$ cat src/rtl/pong_frame_renderer_if.sv
// Bundle between the CRT timing controller / button block (master) and the Pong renderer (slave).
interface pong_frame_renderer_if;
   logic [9:0] xpos;
   logic [9:0] ypos;
   logic       hsync_in;
   logic       vsync_in;
   logic       p1_up;
   logic       p1_down;
   logic       p2_up;
   logic       p2_down;
   logic [7:0] rgb;
   logic       hsync;
   logic       vsync;
   logic [3:0] score1;
   logic [3:0] score2;
   logic       game_over;

   modport master (
      output xpos, ypos, hsync_in, vsync_in, p1_up, p1_down, p2_up, p2_down,
      input  rgb, hsync, vsync, score1, score2, game_over
   );

   modport slave (
      input  xpos, ypos, hsync_in, vsync_in, p1_up, p1_down, p2_up, p2_down,
      output rgb, hsync, vsync, score1, score2, game_over
   );
endinterface

$ cat src/rtl/pong_frame_renderer.sv
// Pong game state (updated once per frame) plus a one-clock registered pixel generator.
// Define PONG_AUTO_PADDLE_EN to make paddle 2 track the ball instead of following the p2 buttons.
module pong_frame_renderer #(
   parameter int XRES         = 640,
   parameter int YRES         = 480,
   parameter int BALL         = 8,
   parameter int PAD_H        = 64,
   parameter int PAD_SPD      = 4,
   parameter int BALL_SPD     = 2,
   parameter int SERVE_FRAMES = 60
) (
   input logic                  clock,
   input logic                  reset,
   pong_frame_renderer_if.slave bus
);

   localparam int CW = (SERVE_FRAMES > 1) ? $clog2(SERVE_FRAMES) : 1;

   localparam logic signed [10:0] XRES_S   = 11'(XRES);
   localparam logic signed [10:0] YRES_S   = 11'(YRES);
   localparam logic signed [10:0] BALL_S   = 11'(BALL);
   localparam logic signed [10:0] PADH_S   = 11'(PAD_H);
   localparam logic signed [10:0] PSPD_S   = 11'(PAD_SPD);
   localparam logic signed [10:0] BSPD_S   = 11'(BALL_SPD);
   localparam logic signed [10:0] BXMAX_S  = 11'(XRES - BALL);
   localparam logic signed [10:0] BYMAX_S  = 11'(YRES - BALL);
   localparam logic signed [10:0] PMAX_S   = 11'(YRES - PAD_H);
   localparam logic signed [10:0] PINIT_S  = 11'((YRES - PAD_H) / 2);
   localparam logic signed [10:0] SX_S     = 11'(XRES / 2 - BALL / 2);
   localparam logic signed [10:0] SY_S     = 11'(YRES / 2 - BALL / 2);
   localparam logic signed [10:0] LPADX0_S = 11'(16);
   localparam logic signed [10:0] LPADX1_S = 11'(23);
   localparam logic signed [10:0] RPADX0_S = 11'(XRES - 24);
   localparam logic signed [10:0] RPADX1_S = 11'(XRES - 17);
   localparam logic signed [10:0] LFACE_S  = 11'(24);
   localparam logic signed [10:0] RHIT_S   = 11'(XRES - 24 - BALL);
   localparam logic signed [10:0] CL0_S    = 11'(XRES / 2 - 1);
   localparam logic signed [10:0] CL1_S    = 11'(XRES / 2);

   typedef enum logic [1:0] {SERVE, PLAY, POINT, GAMEOVER} state_t;

   state_t          state, state_next;
   logic [CW-1:0]   counter, counter_next;
   logic [9:0]      bx, by, bx_next, by_next;
   logic            dx, dy, dx_next, dy_next;
   logic [9:0]      pad1, pad2, pad1_next, pad2_next;
   logic [3:0]      score1, score2, score1_next, score2_next, new_score;
   logic            vs_prev, frame_tick;
   logic [7:0]      rgb, pixel;
   logic            hsync, vsync;
   logic signed [10:0] bxs, bys, p1s, p2s, xs, ys, bx_step, by_step;
   logic            ov1, ov2, hit1, hit2, miss;
   logic            in_act, on_ball, on_pad, on_line;

   function automatic logic [9:0] pad_step(input logic [9:0] top, input logic up, input logic down);
      logic signed [10:0] t;
      t = {1'b0, top};
      if (up && !down)
         t = t - PSPD_S;
      else if (down && !up)
         t = t + PSPD_S;
      if (t < 11'sd0)
         t = 11'sd0;
      else if (t > PMAX_S)
         t = PMAX_S;
      return t[9:0];
   endfunction

   assign frame_tick = vs_prev & ~bus.vsync_in;
   assign bxs = {1'b0, bx};
   assign bys = {1'b0, by};
   assign p1s = {1'b0, pad1};
   assign p2s = {1'b0, pad2};

   // Miss keeps dx untouched, so in POINT dx names the scorer and already points at the conceder.
   always_comb begin
      state_next   = state;
      counter_next = counter;
      bx_next      = bx;
      by_next      = by;
      dx_next      = dx;
      dy_next      = dy;
      score1_next  = score1;
      score2_next  = score2;
      ov1       = (bys + BALL_S > p1s) && (bys < p1s + PADH_S);
      ov2       = (bys + BALL_S > p2s) && (bys < p2s + PADH_S);
      hit1      = !dx && (bxs >= LFACE_S) && (bxs - BSPD_S < LFACE_S) && ov1;
      hit2      = dx && (bxs + BALL_S <= RPADX0_S) && (bxs + BALL_S + BSPD_S > RPADX0_S) && ov2;
      miss      = dx ? (bxs > BXMAX_S - BSPD_S) : (bxs < BSPD_S);
      bx_step   = dx ? bxs + BSPD_S : bxs - BSPD_S;
      by_step   = dy ? bys + BSPD_S : bys - BSPD_S;
      new_score = dx ? score1 + 4'd1 : score2 + 4'd1;
      case (state)
         SERVE: begin
            bx_next = SX_S[9:0];
            by_next = SY_S[9:0];
            if (counter == CW'(SERVE_FRAMES - 1)) begin
               state_next   = PLAY;
               counter_next = '0;
            end else begin
               counter_next = counter + 1'b1;
            end
         end
         PLAY: begin
            if (!dy && bys < BSPD_S) begin
               by_next = '0;
               dy_next = 1'b1;
            end else if (dy && bys > BYMAX_S - BSPD_S) begin
               by_next = BYMAX_S[9:0];
               dy_next = 1'b0;
            end else begin
               by_next = by_step[9:0];
            end
            if (hit1) begin
               bx_next = LFACE_S[9:0];
               dx_next = 1'b1;
            end else if (hit2) begin
               bx_next = RHIT_S[9:0];
               dx_next = 1'b0;
            end else if (miss) begin
               state_next = POINT;
            end else begin
               bx_next = bx_step[9:0];
            end
         end
         POINT: begin
            counter_next = '0;
            bx_next      = SX_S[9:0];
            by_next      = SY_S[9:0];
            if (dx)
               score1_next = new_score;
            else
               score2_next = new_score;
            state_next = (new_score == 4'd9) ? GAMEOVER : SERVE;
         end
         default: begin
         end
      endcase
   end

`ifdef PONG_AUTO_PADDLE_EN
   logic signed [10:0] track_diff;
   always_comb begin
      track_diff = (bys + 11'(BALL / 2)) - (p2s + 11'(PAD_H / 2));
      pad1_next  = pad_step(pad1, bus.p1_up, bus.p1_down);
      pad2_next  = pad_step(pad2, track_diff < -PSPD_S, track_diff > PSPD_S);
   end
`else
   always_comb begin
      pad1_next = pad_step(pad1, bus.p1_up, bus.p1_down);
      pad2_next = pad_step(pad2, bus.p2_up, bus.p2_down);
   end
`endif

   always_ff @(posedge clock) begin
      if (!reset) begin
         state   <= SERVE;
         counter <= '0;
         bx      <= SX_S[9:0];
         by      <= SY_S[9:0];
         dx      <= 1'b1;
         dy      <= 1'b1;
         pad1    <= PINIT_S[9:0];
         pad2    <= PINIT_S[9:0];
         score1  <= '0;
         score2  <= '0;
      end else if (frame_tick) begin
         state   <= state_next;
         counter <= counter_next;
         bx      <= bx_next;
         by      <= by_next;
         dx      <= dx_next;
         dy      <= dy_next;
         pad1    <= pad1_next;
         pad2    <= pad2_next;
         score1  <= score1_next;
         score2  <= score2_next;
      end
   end

   // Ball beats paddle beats centre line; the ball vanishes once the game is over.
   always_comb begin
      xs      = {1'b0, bus.xpos};
      ys      = {1'b0, bus.ypos};
      in_act  = (xs < XRES_S) && (ys < YRES_S);
      on_ball = (state != GAMEOVER) && (xs >= bxs) && (xs < bxs + BALL_S) &&
                (ys >= bys) && (ys < bys + BALL_S);
      on_pad  = ((xs >= LPADX0_S) && (xs <= LPADX1_S) && (ys >= p1s) && (ys < p1s + PADH_S)) ||
                ((xs >= RPADX0_S) && (xs <= RPADX1_S) && (ys >= p2s) && (ys < p2s + PADH_S));
      on_line = ((xs == CL0_S) || (xs == CL1_S)) && !bus.ypos[4];
      pixel   = 8'h00;
      if (in_act) begin
         if (on_ball)
            pixel = 8'hFF;
         else if (on_pad)
            pixel = 8'h1C;
         else if (on_line)
            pixel = 8'h92;
      end
   end

   always_ff @(posedge clock) begin
      if (!reset) begin
         rgb     <= 8'h00;
         hsync   <= 1'b1;
         vsync   <= 1'b1;
         vs_prev <= 1'b1;
      end else begin
         rgb     <= pixel;
         hsync   <= bus.hsync_in;
         vsync   <= bus.vsync_in;
         vs_prev <= bus.vsync_in;
      end
   end

   assign bus.rgb       = rgb;
   assign bus.hsync     = hsync;
   assign bus.vsync     = vsync;
   assign bus.score1    = score1;
   assign bus.score2    = score2;
   assign bus.game_over = (state == GAMEOVER);

endmodule

$ cat src/flat_wrapper.sv
// flat-port wrapper written by rule: the top's interface ports become plain ports
module pong_frame_renderer_flat 
#(
   parameter int XRES         = 640,
   parameter int YRES         = 480,
   parameter int BALL         = 8,
   parameter int PAD_H        = 64,
   parameter int PAD_SPD      = 4,
   parameter int BALL_SPD     = 2,
   parameter int SERVE_FRAMES = 60
)
  (clock, reset, bus_xpos, bus_ypos, bus_hsync_in, bus_vsync_in, bus_p1_up, bus_p1_down, bus_p2_up, bus_p2_down, bus_rgb, bus_hsync, bus_vsync, bus_score1, bus_score2, bus_game_over);
  pong_frame_renderer_if bus_i ();
  input logic clock;
  input logic reset;
  input wire logic [$bits(bus_i.xpos)-1:0] bus_xpos;
  input wire logic [$bits(bus_i.ypos)-1:0] bus_ypos;
  input wire logic [$bits(bus_i.hsync_in)-1:0] bus_hsync_in;
  input wire logic [$bits(bus_i.vsync_in)-1:0] bus_vsync_in;
  input wire logic [$bits(bus_i.p1_up)-1:0] bus_p1_up;
  input wire logic [$bits(bus_i.p1_down)-1:0] bus_p1_down;
  input wire logic [$bits(bus_i.p2_up)-1:0] bus_p2_up;
  input wire logic [$bits(bus_i.p2_down)-1:0] bus_p2_down;
  output wire logic [$bits(bus_i.rgb)-1:0] bus_rgb;
  output wire logic [$bits(bus_i.hsync)-1:0] bus_hsync;
  output wire logic [$bits(bus_i.vsync)-1:0] bus_vsync;
  output wire logic [$bits(bus_i.score1)-1:0] bus_score1;
  output wire logic [$bits(bus_i.score2)-1:0] bus_score2;
  output wire logic [$bits(bus_i.game_over)-1:0] bus_game_over;
  assign bus_i.xpos = bus_xpos;
  assign bus_i.ypos = bus_ypos;
  assign bus_i.hsync_in = bus_hsync_in;
  assign bus_i.vsync_in = bus_vsync_in;
  assign bus_i.p1_up = bus_p1_up;
  assign bus_i.p1_down = bus_p1_down;
  assign bus_i.p2_up = bus_p2_up;
  assign bus_i.p2_down = bus_p2_down;
  assign bus_rgb = bus_i.rgb;
  assign bus_hsync = bus_i.hsync;
  assign bus_vsync = bus_i.vsync;
  assign bus_score1 = bus_i.score1;
  assign bus_score2 = bus_i.score2;
  assign bus_game_over = bus_i.game_over;
  pong_frame_renderer #(.XRES(XRES), .YRES(YRES), .BALL(BALL), .PAD_H(PAD_H), .PAD_SPD(PAD_SPD), .BALL_SPD(BALL_SPD), .SERVE_FRAMES(SERVE_FRAMES)) u_core (.clock(clock), .reset(reset), .bus(bus_i));
endmodule
$ cat config.mk
export PLATFORM = ihp-sg13g2
export DESIGN_NAME = pong_frame_renderer_flat
export DESIGN_NICKNAME = d
export VERILOG_FILES = /design/src/rtl/pong_frame_renderer_if.sv /design/src/rtl/pong_frame_renderer.sv /design/src/flat_wrapper.sv
export SDC_FILE = /design/constraint.sdc
export NUM_CORES = 1
export LEC_CHECK = 0
export ABC_AREA = 0
export ABC_CLOCK_PERIOD_IN_PS = 1300
export BUFFER_PORTS_ARGS = -buffer_cell sg13g2_buf_2
export CORE_ASPECT_RATIO = 1.4
export CORE_UTILIZATION = 50
export DETAILED_ROUTE_END_ITERATION = 10
export HOLD_SLACK_MARGIN = 0.15
export MAX_ROUTING_LAYER = Metal4
export PLACE_DENSITY = 0.71
export SYNTH_ARGS = -nofsm -noshare
export SYNTH_HDL_FRONTEND = slang
export SYNTH_SLANG_ARGS = --single-unit
$ cat constraint.sdc
create_clock -name clock -period 1.3 [get_ports clock]
set_input_delay 0.195 -clock clock [delete_from_list [all_inputs] [get_ports clock]]
set_output_delay 0.195 -clock clock [all_outputs]
set_load 0.005 [all_outputs]
==> results of run 1 <==
==> power by group <==
| part | switching [mW] | internal [mW] | total [mW] |
|---|---|---|---|
| Sequential | 0.0131 | 2.27 | 2.29 |
| Combinational | 0.254 | 0.198 | 0.453 |
| Clock | 0.455 | 0.563 | 1.02 |
==> cell type report <==
cell class,count,share of cell area
tie cells,56,0.0312
repair buffers,331,0.215
multi-input cells,666,0.504
inverters,42,0.0178
flip-flops and latches,56,0.212
clock buffers,15,0.0196
==> per-stage QoR <==
step	setup TNS, ns	utilization
floorplan	-0.102	-
global placement	-1.47	0.604
detailed placement	-2.06	0.604
CTS	-1.09	0.626
global route	-4.09	0.651
finish	-1.43	0.651
==> logic make-up (layout without fill, tap and decap cells) <==
kind of cell,after synthesis,in the layout,synth area share
and+or+nand+nor,386,386,0.338
muxes,3,3,0.00532
other,1,56,0.000709
AOI/OAI and AO/OA,254,254,0.245
xor gates and xnor gates,23,23,0.0326
DFF,56,56,0.268
buffers and inverters,127,388,0.110
==> per-layer routing <==
metal | wire length [µm] | part of all wire | vias up | global-route usage
Metal5 | 0 | 0 | - | -
Metal4 | 1660 | 0.069 | 0 | 0
Metal3 | 9260 | 0.39 | 269 | 0.141
Metal2 | 13100 | 0.54 | 3014 | 0.266
Metal1 | - | - | 3551 | -
==> Yosys cell counts (all sizes together) <==
| cell | count |
|---|---|
| or4 | 6 |
| a22oi | 29 |
| xnor2 | 13 |
| dfrbpq | 56 |
| nand4 | 18 |
| nand2b | 47 |
| inv | 42 |
| tiehi | 1 |
| o21ai | 111 |
| or3 | 3 |
| nand2 | 65 |
| a221oi | 15 |
| nand3b | 6 |
| mux2 | 3 |
| nor4 | 11 |
| nand3 | 29 |
| nor2b | 35 |
| and2 | 15 |
| a21oi | 80 |
| or2 | 10 |
| nor2 | 96 |
| buf | 85 |
| a21o | 19 |
| xor2 | 10 |
| and3 | 5 |
| and4 | 5 |
| nor3 | 35 |
==> state kept, by name, indices dropped and copies added (netlist names) <==
name and cells:
u_core.vs_prev 1, u_core.bus.rgb 4, u_core.pad2 7, u_core.bx 9, u_core.dy 1, u_core.by 9, u_core.bus.score1 4, u_core.bus.hsync 1
u_core.pad1 7, u_core.dx 1, u_core.counter 6, u_core.bus.score2 4, u_core.state 2
==> worst max-delay path by stage <==
| stage | startpoint | endpoint | slack [ns] |
|---|---|---|---|
| CTS | u_core.by[2]$_SDFFE_PN1P_ | u_core.dx$_SDFFE_PN1P_ | -0.12 |
| finish | u_core.by[2]$_SDFFE_PN1P_ | u_core.bx[3]$_SDFFE_PN1P_ | -0.20 |
| global route | u_core.by[2]$_SDFFE_PN1P_ | u_core.bx[3]$_SDFFE_PN1P_ | -0.28 |
| floorplan | u_core.by[5]$_SDFFE_PN1P_ | u_core.bx[2]$_SDFFE_PN1P_ | -0.04 |
| global placement | bus_ypos[2] | u_core.bus.rgb[4]$_SDFF_PN0_ | -0.14 |
| detailed placement | u_core.by[5]$_SDFFE_PN1P_ | u_core.bx[2]$_SDFFE_PN1P_ | -0.16 |
==> timing repair <==
item,CTS,global route
gates resized for setup,34,59
setup buffers,8,36
hold buffers,0,1
pin swaps,31,51
hold endpoints to repair,0,1
endpoints found under the setup margin,26,40
==> metrics.md, run 1 <==
| Metric | Value |
|---|---|
| Register area | `2770 µm²` |
| LEAKAGE | `between 400 and 500 nW` |
| Maximum vdd ir drop | `around 8.5 mV` |
| Largest net degree at the start of global routing | `9` |
| Worst setup SP type | `register` |
| Worst Tran Pin Value | `0.298 ns` |
| Die area | `31900 µm²` |
| Die width | `156 µm` |
| Hold path start | `bus_vsync_in` |
| Pwr dens | `288 nW/µm²` |
| Status | `finished with violations` |
| Wire per inst | `20.6 µm` |
| Worst R2R Path Depth | `12` |
| Post-synthesis sequential area ratio | `0.268` |
| Setup Skew | `0.00629 ns` |
| DIE HEIGHT | `204 µm` |
| Worst hold slack | `0.192 ns` |
| ANT nets after route | `0` |
| DRT Wirelength | `around 24000 µm` |
| Worst setup margin | `-0.203 ns` |
| Reg2Reg Setup Slack | `-0.20 ns` |
| IO Pins | `47` |
| Clock sinks | `56` |
| Placer Congestion | `0.580` |
| Setup violators final | `18` |
| Worst rel slew slack | `0.881` |
| 1st-pass router iterations | `5` |
| Worst-path clk slew | `roughly 0.03 ns` |
| Fillers | `between 1k and 1.5k` |
| RSZ-0062 raised after global routing | `true` |
| Worst hold path depth | `2` |
| TritonCTS Buffers | `9` |
| Final nets | `1190` |
| Yosys reg bits | `56` |
| RR Startpoint | `u_core.by[2]$_SDFFE_PN1P_` |
| Overflow after GRT | `0` |
| Inserted Diodes | `0` |
| Most frequent cells in the layout | `223 x buf_1, 111 x o21ai_1, 94 x buf_2` |
| Slowest-stage cell, CP | `or4_1` |
| Post-layout minimum cycle time | `1.50 ns` |
| Critical Path RT | `1.35 ns` |
| Layout Cells excl Fill | `1166` |
| Post-Synthesis Mean Instance Area | `12.0 µm²` |
| Setup CP Type | `register to register` |
| CTS tree | `built` |
| Hpwl dp | `18900 µm` |
| Setup Slack @ Placement | `-0.163 ns` |
| Max Cap Violations | `0` |
| Well Taps | `0` |
| Placed Area | `roughly 12000 µm²` |
| Critical path depth | `12` |
| Crit-path cells | `buf_2 > nand2_2 > o21ai_1 > buf_1 > a21oi_2 > nor2_2 > or4_1 > a22oi_1 > nor3_2 > buf_2 > o21ai_1 > nand2_1` |
| First-pass GRT wire length | `about 38000 µm` |
| Hold Vio Cnt, Final | `0` |
| Top-area cell type share of the netlist area | `0.268` |
| DRT iter0 DRCs | `363` |
| Vias in the first global route | `6413` |
| Family with the most delay on the worst path | `simple AND/OR/NAND/NOR gates` |
| F_max | `665 MHz` |
| Mapped Area | `about 10000 µm²` |
| Fin area | `13000 µm²` |
| Synthesis-to-finish area growth | `27.3%` |
| Synth top area cells | `dfrbpq_1 27%, o21ai_1 9.8%, a21oi_1 7.0%` |
| Synth area leader | `dfrbpq_1` |
| Worst Hold Endpoint | `u_core.vs_prev$_SDFF_PN1_` |
| Critical path fanouts, max | `4` |
| Yosys cell types | `40` |
| Worst-Skew Late Latency | `0.18 ns` |
| Overall power after layout | `between 3 and 4 mW` |
| Antenna violations before repair | `0` |
| Slew Limit Fails | `0` |
| Share of cells above drive strength 1 | `0.170` |
| Overall Global Routing Usage | `0.136` |
| Total core area | `20000 µm²` |
| Rows | `44` |
| DRC | `0` |
| PortBufs | `45` |
| Tcrit/Tclk final | `1.16` |
| Hold Path Class | `input port to register` |
| CTS max path bufs | `2` |
| Commonest non-fill, non-tap cell in the layout | `buf_1` |
| Max stage delay on crit path | `0.22 ns` |
| Via count | `6834` |
| Worst reg2reg endpoint | `u_core.bx[3]$_SDFFE_PN1P_` |
| Crit end category | `register` |
| Max-fanout violation count | `0` |
| Multi-input logic area | `6570 µm²` |
| DR vias/cell | `5.86` |
| Synth Warn # | `1` |
| Root Driver | `buf_8` |
| Htree depth | `3` |
| Post-Place Cells | `roughly 1.1k` |
| Data arrival time of the critical path | `1.55 ns` |
| Worst path bufs/invs | `3` |
| Post-Syn Instances | `850` |
| Failing checks | `negative setup slack` |
| Initial core utilization | `0.511` |
(Power assumes the default switching activity.)
==> run 2, diff against run 1 <==
--- a/config.mk
+++ b/config.mk
@@ -9,11 +9,11 @@
 export ABC_CLOCK_PERIOD_IN_PS = 1300
 export BUFFER_PORTS_ARGS = -buffer_cell sg13g2_buf_2
 export CORE_ASPECT_RATIO = 1.4
-export CORE_UTILIZATION = 50
+export CORE_UTILIZATION = 57
 export DETAILED_ROUTE_END_ITERATION = 10
 export HOLD_SLACK_MARGIN = 0.15
 export MAX_ROUTING_LAYER = Metal4
-export PLACE_DENSITY = 0.71
+export PLACE_DENSITY = 0.8
 export SYNTH_ARGS = -nofsm -noshare
 export SYNTH_HDL_FRONTEND = slang
 export SYNTH_SLANG_ARGS = --single-unit
==> run 2 against run 1 <==
Against the previous run:
- the run still ends with negative setup slack unresolved
- largest power group unchanged
- worst setup slack improved by 0.0019 ns
- core utilization rose by 9.0 points
- highest routed layer unchanged
- critical endpoint is now u_core.bus.rgb[4]$_SDFF_PN0_
- maximum frequency rose by 0.13%
- routed wire length rose by 4.6%
- final cell count fell by 1.1%
==> metrics.md, run 2 (synthesis gave the netlist of run 1 again) <==
| Metric | Value |
|---|---|
| Max Cap Violations | `0` |
| Placer Congestion | `0.645` |
| F_max | `666 MHz` |
| CTS max path bufs | `2` |
| Layout Utilization | `0.740` |
| Crit end category | `register` |
| Slowest-stage cell, CP | `a221oi_1` |
| Most frequent CP cell | `nand4_1` |
| Root Driver | `buf_8` |
| DRT Wirelength | `approximately 25000 µm` |
| Setup Skew | `0.00661 ns` |
| Via count | `around 7.2k` |
| DR WL Metal3 | `roughly 9300 µm` |
| Metal4 WL | `3200 µm` |
| First-pass GRT wire length | `roughly 40000 µm` |
| Crit-path cells | `buf_2 > nand2b_1 > o21ai_1 > buf_1 > a22oi_1 > a221oi_1 > nand3b_1 > nand4_1 > a21o_2 > nand4_1` |
| IO Pins | `47` |
| Wire per inst | `21.8 µm` |
| Hold Vio Cnt, Final | `0` |
| DR vias/cell | `roughly 6.3` |
| Register area | `approximately 2800 µm²` |
| Worst setup SP type | `register` |
| Data arrival time of the critical path | `between 1.5 and 2 ns` |
| Maximum vdd ir drop | `around 4.3 mV` |
| 1st-pass router iterations | `5` |
| Largest net degree at the start of global routing | `9` |
| Final nets | `1177` |
| Critical Path RT | `1.36 ns` |
| PortBufs | `45` |
| Htree depth | `3` |
| Worst-path clk slew | `0.03 ns` |
| RSZ-0062 raised after global routing | `true` |
| Vias in the first global route | `6546` |
| Most frequent cells in the layout | `218 x buf_1, 111 x o21ai_1, 90 x buf_2` |
| Overflow after GRT | `0` |
| Well Taps | `0` |
| Worst rel slew slack | `0.893` |
| Setup Slack @ Placement | `-0.184 ns` |
| Setup CP Type | `register to register` |
| Overall Global Routing Usage | `0.161` |
| Die area | `between 20000 and 30000 µm²` |
| Critical Path Start | `u_core.by[1]$_SDFFE_PN0P_` |
| DRC | `0` |
| Setup violators final | `27` |
| Worst setup margin | `-0.201 ns` |
| Initial core utilization | `0.586` |
| Post-layout minimum cycle time | `1.50 ns` |
| Max-fanout violation count | `0` |
| Tcrit/Tclk final | `1.15` |
| Antenna violations before repair | `0` |
| RR Startpoint | `u_core.by[1]$_SDFFE_PN0P_` |
| Commonest non-fill, non-tap cell in the layout | `buf_1` |
| Pwr dens | `290 nW/µm²` |
| Rows | `41` |
| Status | `finished with violations` |
| Worst Tran Pin Value | `roughly 0.27 ns` |
| DIE HEIGHT | `194 µm` |
| Slew Limit Fails | `0` |
| Max stage delay on crit path | `0.23 ns` |
| DRT iter0 DRCs | `680` |
| LEAKAGE | `about 360 nW` |
| Family with the most delay on the worst path | `compound AO/OA/AOI/OAI gates` |
| Worst path bufs/invs | `2` |
| Top flop regs | `u_core.bx: 9 flops, u_core.by: 9 flops` |
| Hold path start | `bus_vsync_in` |
| TritonCTS Buffers | `9` |
| Hpwl dp | `between 15000 and 20000 µm` |
| ANT nets after route | `0` |
| CTS tree | `built` |
| Metal2 WL | `roughly 13000 µm` |
| Multi-input logic area | `6590 µm²` |
| Worst-Skew Late Latency | `0.18 ns` |
| Fillers | `between 800 and 900` |
| Critical path fanouts, max | `4` |
| Inserted Diodes | `0` |
| Hold Path Class | `input port to register` |
| Clock sinks | `56` |
| Synthesis-to-finish area growth | `26.3%` |
| Total core area | `17500 µm²` |
| Share of cells above drive strength 1 | `0.173` |
| Die width | `~150 µm` |
| Failing checks | `negative setup slack` |
==> run 2: cell count changes in the layout (fill, tap and decap cells not counted), moves of 3 or more <==
cell     change
buf_4        -5
nand2_2      +5
a21oi_2      -3
inv_1        -3
buf_1        -5
nand2_1      -5
inv_2        +3
nor2_1       -3
a21oi_1      +3
buf_2        -4
nor2_2       +3
==> run 2: layout make-up <==
| class | count | area share |
|---|---|---|
| sequential | 56 | 0.214 |
| tie | 56 | 0.0314 |
| multi-input combinational | 666 | 0.509 |
| timing repair buffer | 318 | 0.207 |
| clock buffer | 15 | 0.0198 |
| inverter | 42 | 0.0184 |
==> run 2: final timing paths <==
check | endpoint | cells after the start | slack, ns
max | u_core.bus.rgb[4]$_SDFF_PN0_ | 10 | -0.20
min reg2reg | u_core.counter[5]$_SDFFE_PN0P_ | 2 | 0.30
max reg2reg | u_core.bus.rgb[4]$_SDFF_PN0_ | 10 | -0.20
min | u_core.vs_prev$_SDFF_PN1_ | 2 | 0.19
==> run 2: per-stage QoR <==
stage               instance area (µm²)  power, mW  TNS, ns  hold slack [ns]  std cells
floorplan                         10700       2.57   -0.102            0.264        905
global placement                  11900       2.68    -1.13            0.275       1097
detailed placement                11900       2.70    -2.57            0.289       1097
CTS                               12500       3.74   -0.940            0.162       1135
global route                      12900       3.88    -5.58            0.178       1153
finish                            12900       3.75    -2.54            0.191       1153
==> run 2: repair_timing <==
| item | in CTS | in global routing |
|---|---|---|
| endpoints found under the setup margin | 34 | 43 |
| hold buffers | 0 | 1 |
| setup buffers | 24 | 21 |
| endpoints found under the hold margin | 0 | 1 |
| pin swaps | 41 | 59 |
| gates resized for setup | 47 | 59 |
==> run 2: worst reg2reg max path, stage delays in order, from the launching register on <==
cell and delay (ns):
dfrbpq_2 0.20, buf_2 0.09, nand2b_1 0.06, o21ai_1 0.15, buf_1 0.11, a22oi_1 0.07, a221oi_1 0.23, nand3b_1 0.13
nand4_1 0.10, a21o_2 0.19, nand4_1 0.05
==> run 2: routing by layer <==
| layer | track usage | up-vias | part of all wire |
|---|---|---|---|
| Metal1 | - | 3527 | - |
| Metal2 | 0.314 | 3182 | 0.50 |
| Metal3 | 0.152 | 503 | 0.37 |
| Metal4 | 0.0195 | 0 | 0.13 |
| Metal5 | - | - | 0 |
==> run 2: report_power, final <==
part	internal (mW)	switching, mW
clock network	0.563	0.461
registers	2.27	0.0134
logic	0.181	0.260
==> run 3, diff against run 2 <==
--- a/config.mk
+++ b/config.mk
@@ -14,6 +14,7 @@
 export HOLD_SLACK_MARGIN = 0.15
 export MAX_ROUTING_LAYER = Metal4
 export PLACE_DENSITY = 0.8
+export RECOVER_POWER = 100
 export SYNTH_ARGS = -nofsm -noshare
 export SYNTH_HDL_FRONTEND = slang
 export SYNTH_SLANG_ARGS = --single-unit
==> run 3 against run 2 <==
Against the previous run:
- the flow still finishes with violations (negative setup slack)
- global-route usage is the same
- final area shrank 0.32%
- routed wire length shrank 0.11%
- count of clock-buffer cells in the layout is the same
- critical path depth grew 1
- die area is the same
- critical path type unchanged
- critical endpoint unchanged
==> metrics.md, run 3 (synthesis gave the netlist of run 1 again) <==
| Metric | Value |
|---|---|
| Share of cells above drive strength 1 | `0.154` |
| Overall power after layout | `3.75 mW` |
| Max-fanout violation count | `0` |
| Maximum vdd ir drop | `about 4.3 mV` |
| Slowest-stage cell, CP | `dfrbpq_2` |
| Die area | `28700 µm²` |
| Fin area | `12900 µm²` |
| Synthesis-to-finish area growth | `25.9%` |
| Setup Skew | `0.00621 ns` |
| Setup Slack @ Placement | `-0.184 ns` |
| Initial core utilization | `0.586` |
| Family with the most delay on the worst path | `compound AO/OA/AOI/OAI gates` |
| Worst setup margin | `-0.190 ns` |
| Clock power frac | `0.273` |
| Setup violators final | `29` |
| NetSw | `0.735 mW` |
| Worst path bufs/invs | `2` |
| Root Driver | `buf_8` |
| Overflow after GRT | `0` |
| Slew Limit Fails | `0` |
| Overall Global Routing Usage | `0.161` |
| 1st-pass router iterations | `5` |
| Layout Utilization | `0.738` |
| Commonest non-fill, non-tap cell in the layout | `buf_1` |
| Top flop regs | `u_core.bx: 9 flops, u_core.by: 9 flops` |
| Status | `finished with violations` |
| Crit end category | `register` |
| Sw Share | `0.196` |
| DIE HEIGHT | `194 µm` |
| Final nets | `~1.2k` |
| Critical Path RT | `1.36 ns` |
| Antenna violations before repair | `0` |
| Reg power frac | `0.610` |
| DR vias/cell | `6.25` |
| Most frequent CP cell | `o21ai_1` |
| PortBufs | `45` |
| DRT Wirelength | `25100 µm` |
| Worst-Skew Late Latency | `between 0.15 and 0.2 ns` |
| Max Cap Violations | `0` |
| Crit-path cells | `buf_8 > nor2b_1 > o21ai_1 > buf_1 > o21ai_1 > a21o_1 > a22oi_1 > o21ai_1 > nand4_1 > a21o_2 > nand4_1` |
| Critical path fanouts, max | `4` |
| F_max | `roughly 670 MHz` |
| Setup CP Type | `register to register` |
| Worst-path clk slew | `~0.03 ns` |
| Placed Area | `11900 µm²` |
| DRC | `0` |
| ANT nets after route | `0` |
| Hpwl dp | `19300 µm` |
| Max stage delay on crit path | `0.20 ns` |
| Well Taps | `0` |
| P_int | `between 3 and 4 mW` |
| Placer Congestion | `roughly 0.64` |
| Data arrival time of the critical path | `1.55 ns` |
| Die width | `~150 µm` |
| Worst setup SP type | `register` |
| Comb power frac | `0.117` |
| Most frequent cells in the layout | `239 x buf_1, 111 x o21ai_1, 83 x nor2_1` |
| First-pass GRT wire length | `39400 µm` |
| TritonCTS Buffers | `9` |
| Hold Vio Cnt, Final | `0` |
| Hold Path Class | `input port to register` |
| Worst Tran Pin Value | `0.273 ns` |
| Wire per inst | `approximately 22 µm` |
| Largest net degree at the start of global routing | `9` |
| Rows | `41` |
| LEAKAGE | `364 nW` |
| Htree depth | `3` |
| RSZ-0062 raised after global routing | `true` |
| Post-layout minimum cycle time | `1.49 ns` |
| Vias in the first global route | `between 6k and 7k` |
| Tcrit/Tclk final | `1.15` |
| Failing checks | `negative setup slack` |
| Via count | `7203` |
| CTS max path bufs | `2` |
| Pwr dens | `291 nW/µm²` |
| IO Pins | `47` |
| Clock sinks | `56` |
| Inserted Diodes | `0` |
| DRT iter0 DRCs | `just under 700` |
| Total core area | `between 15000 and 20000 µm²` |
| Fillers | `844` |
| Worst rel slew slack | `0.891` |
| CTS tree | `built` |
## run 3: changes by cell type in the layout (fill, tap and decap cells not counted)
| cell | change |
|---|---|
| buf_1 | +21 |
| buf_2 | -21 |
| nand2_2 | -1 |
| nand2_1 | +1 |
## run 3: per-stage QoR
stage | cells | hold WS, ns | setup TNS, ns
floorplan | 905 | 0.264 | -0.102
detailed placement | 1097 | 0.289 | -2.57
CTS | 1135 | 0.162 | -0.940
global placement | 1097 | 0.275 | -1.13
global route | 1153 | 0.178 | -5.89
finish | 1153 | 0.191 | -2.62
## run 3: repair_timing
item,CTS,global route
pin swaps,41,59
setup buffers,24,21
resized for setup,47,59
gates cloned,0,0
hold buffers,0,1
endpoints found under the setup margin,34,43
endpoints found under the hold margin,0,1
## run 3: area by class of cell
type / count / area [µm²] / share of cell area
clock buffers: 15 / 256 / 0.0198
inverters: 42 / 238 / 0.0184
multi-input cells: 666 / 6590 / 0.511
flip-flops and latches: 56 / 2770 / 0.215
tie cells: 56 / 406 / 0.0315
repair buffers: 318 / 2640 / 0.205
## run 3: power by group through the flow
stage / logic (mW) / registers [mW] / clock network (mW)
after global routing: 0.482 / 2.29 / 1.11
after detailed placement: 0.391 / 2.31 / 0
final: 0.437 / 2.29 / 1.03
after global placement: 0.377 / 2.31 / 0
after floorplan: 0.268 / 2.30 / 0
after CTS: 0.408 / 2.29 / 1.05
## run 3: metal layers
layer   vias to the layer above  global-route usage  wire length [µm]  share of wire
Metal1                     3527                   -                 -              -
Metal2                     3170               0.314             12500           0.50
Metal3                      506               0.152              9340           0.37
Metal4                        0              0.0195              3180           0.13
Metal5                        -                   -                 0              0
## run 3: worst paths after layout
path | startpoint | endpoint | slack [ns] | cells after the start
max reg2reg | u_core.by[2]$_SDFFE_PN1P_ | u_core.bus.rgb[4]$_SDFF_PN0_ | -0.19 | 11
min | bus_vsync_in | u_core.vs_prev$_SDFF_PN1_ | 0.19 | 2
max | u_core.by[2]$_SDFFE_PN1P_ | u_core.bus.rgb[4]$_SDFF_PN0_ | -0.19 | 11
min reg2reg | u_core.counter[5]$_SDFFE_PN0P_ | u_core.counter[5]$_SDFFE_PN0P_ | 0.30 | 2
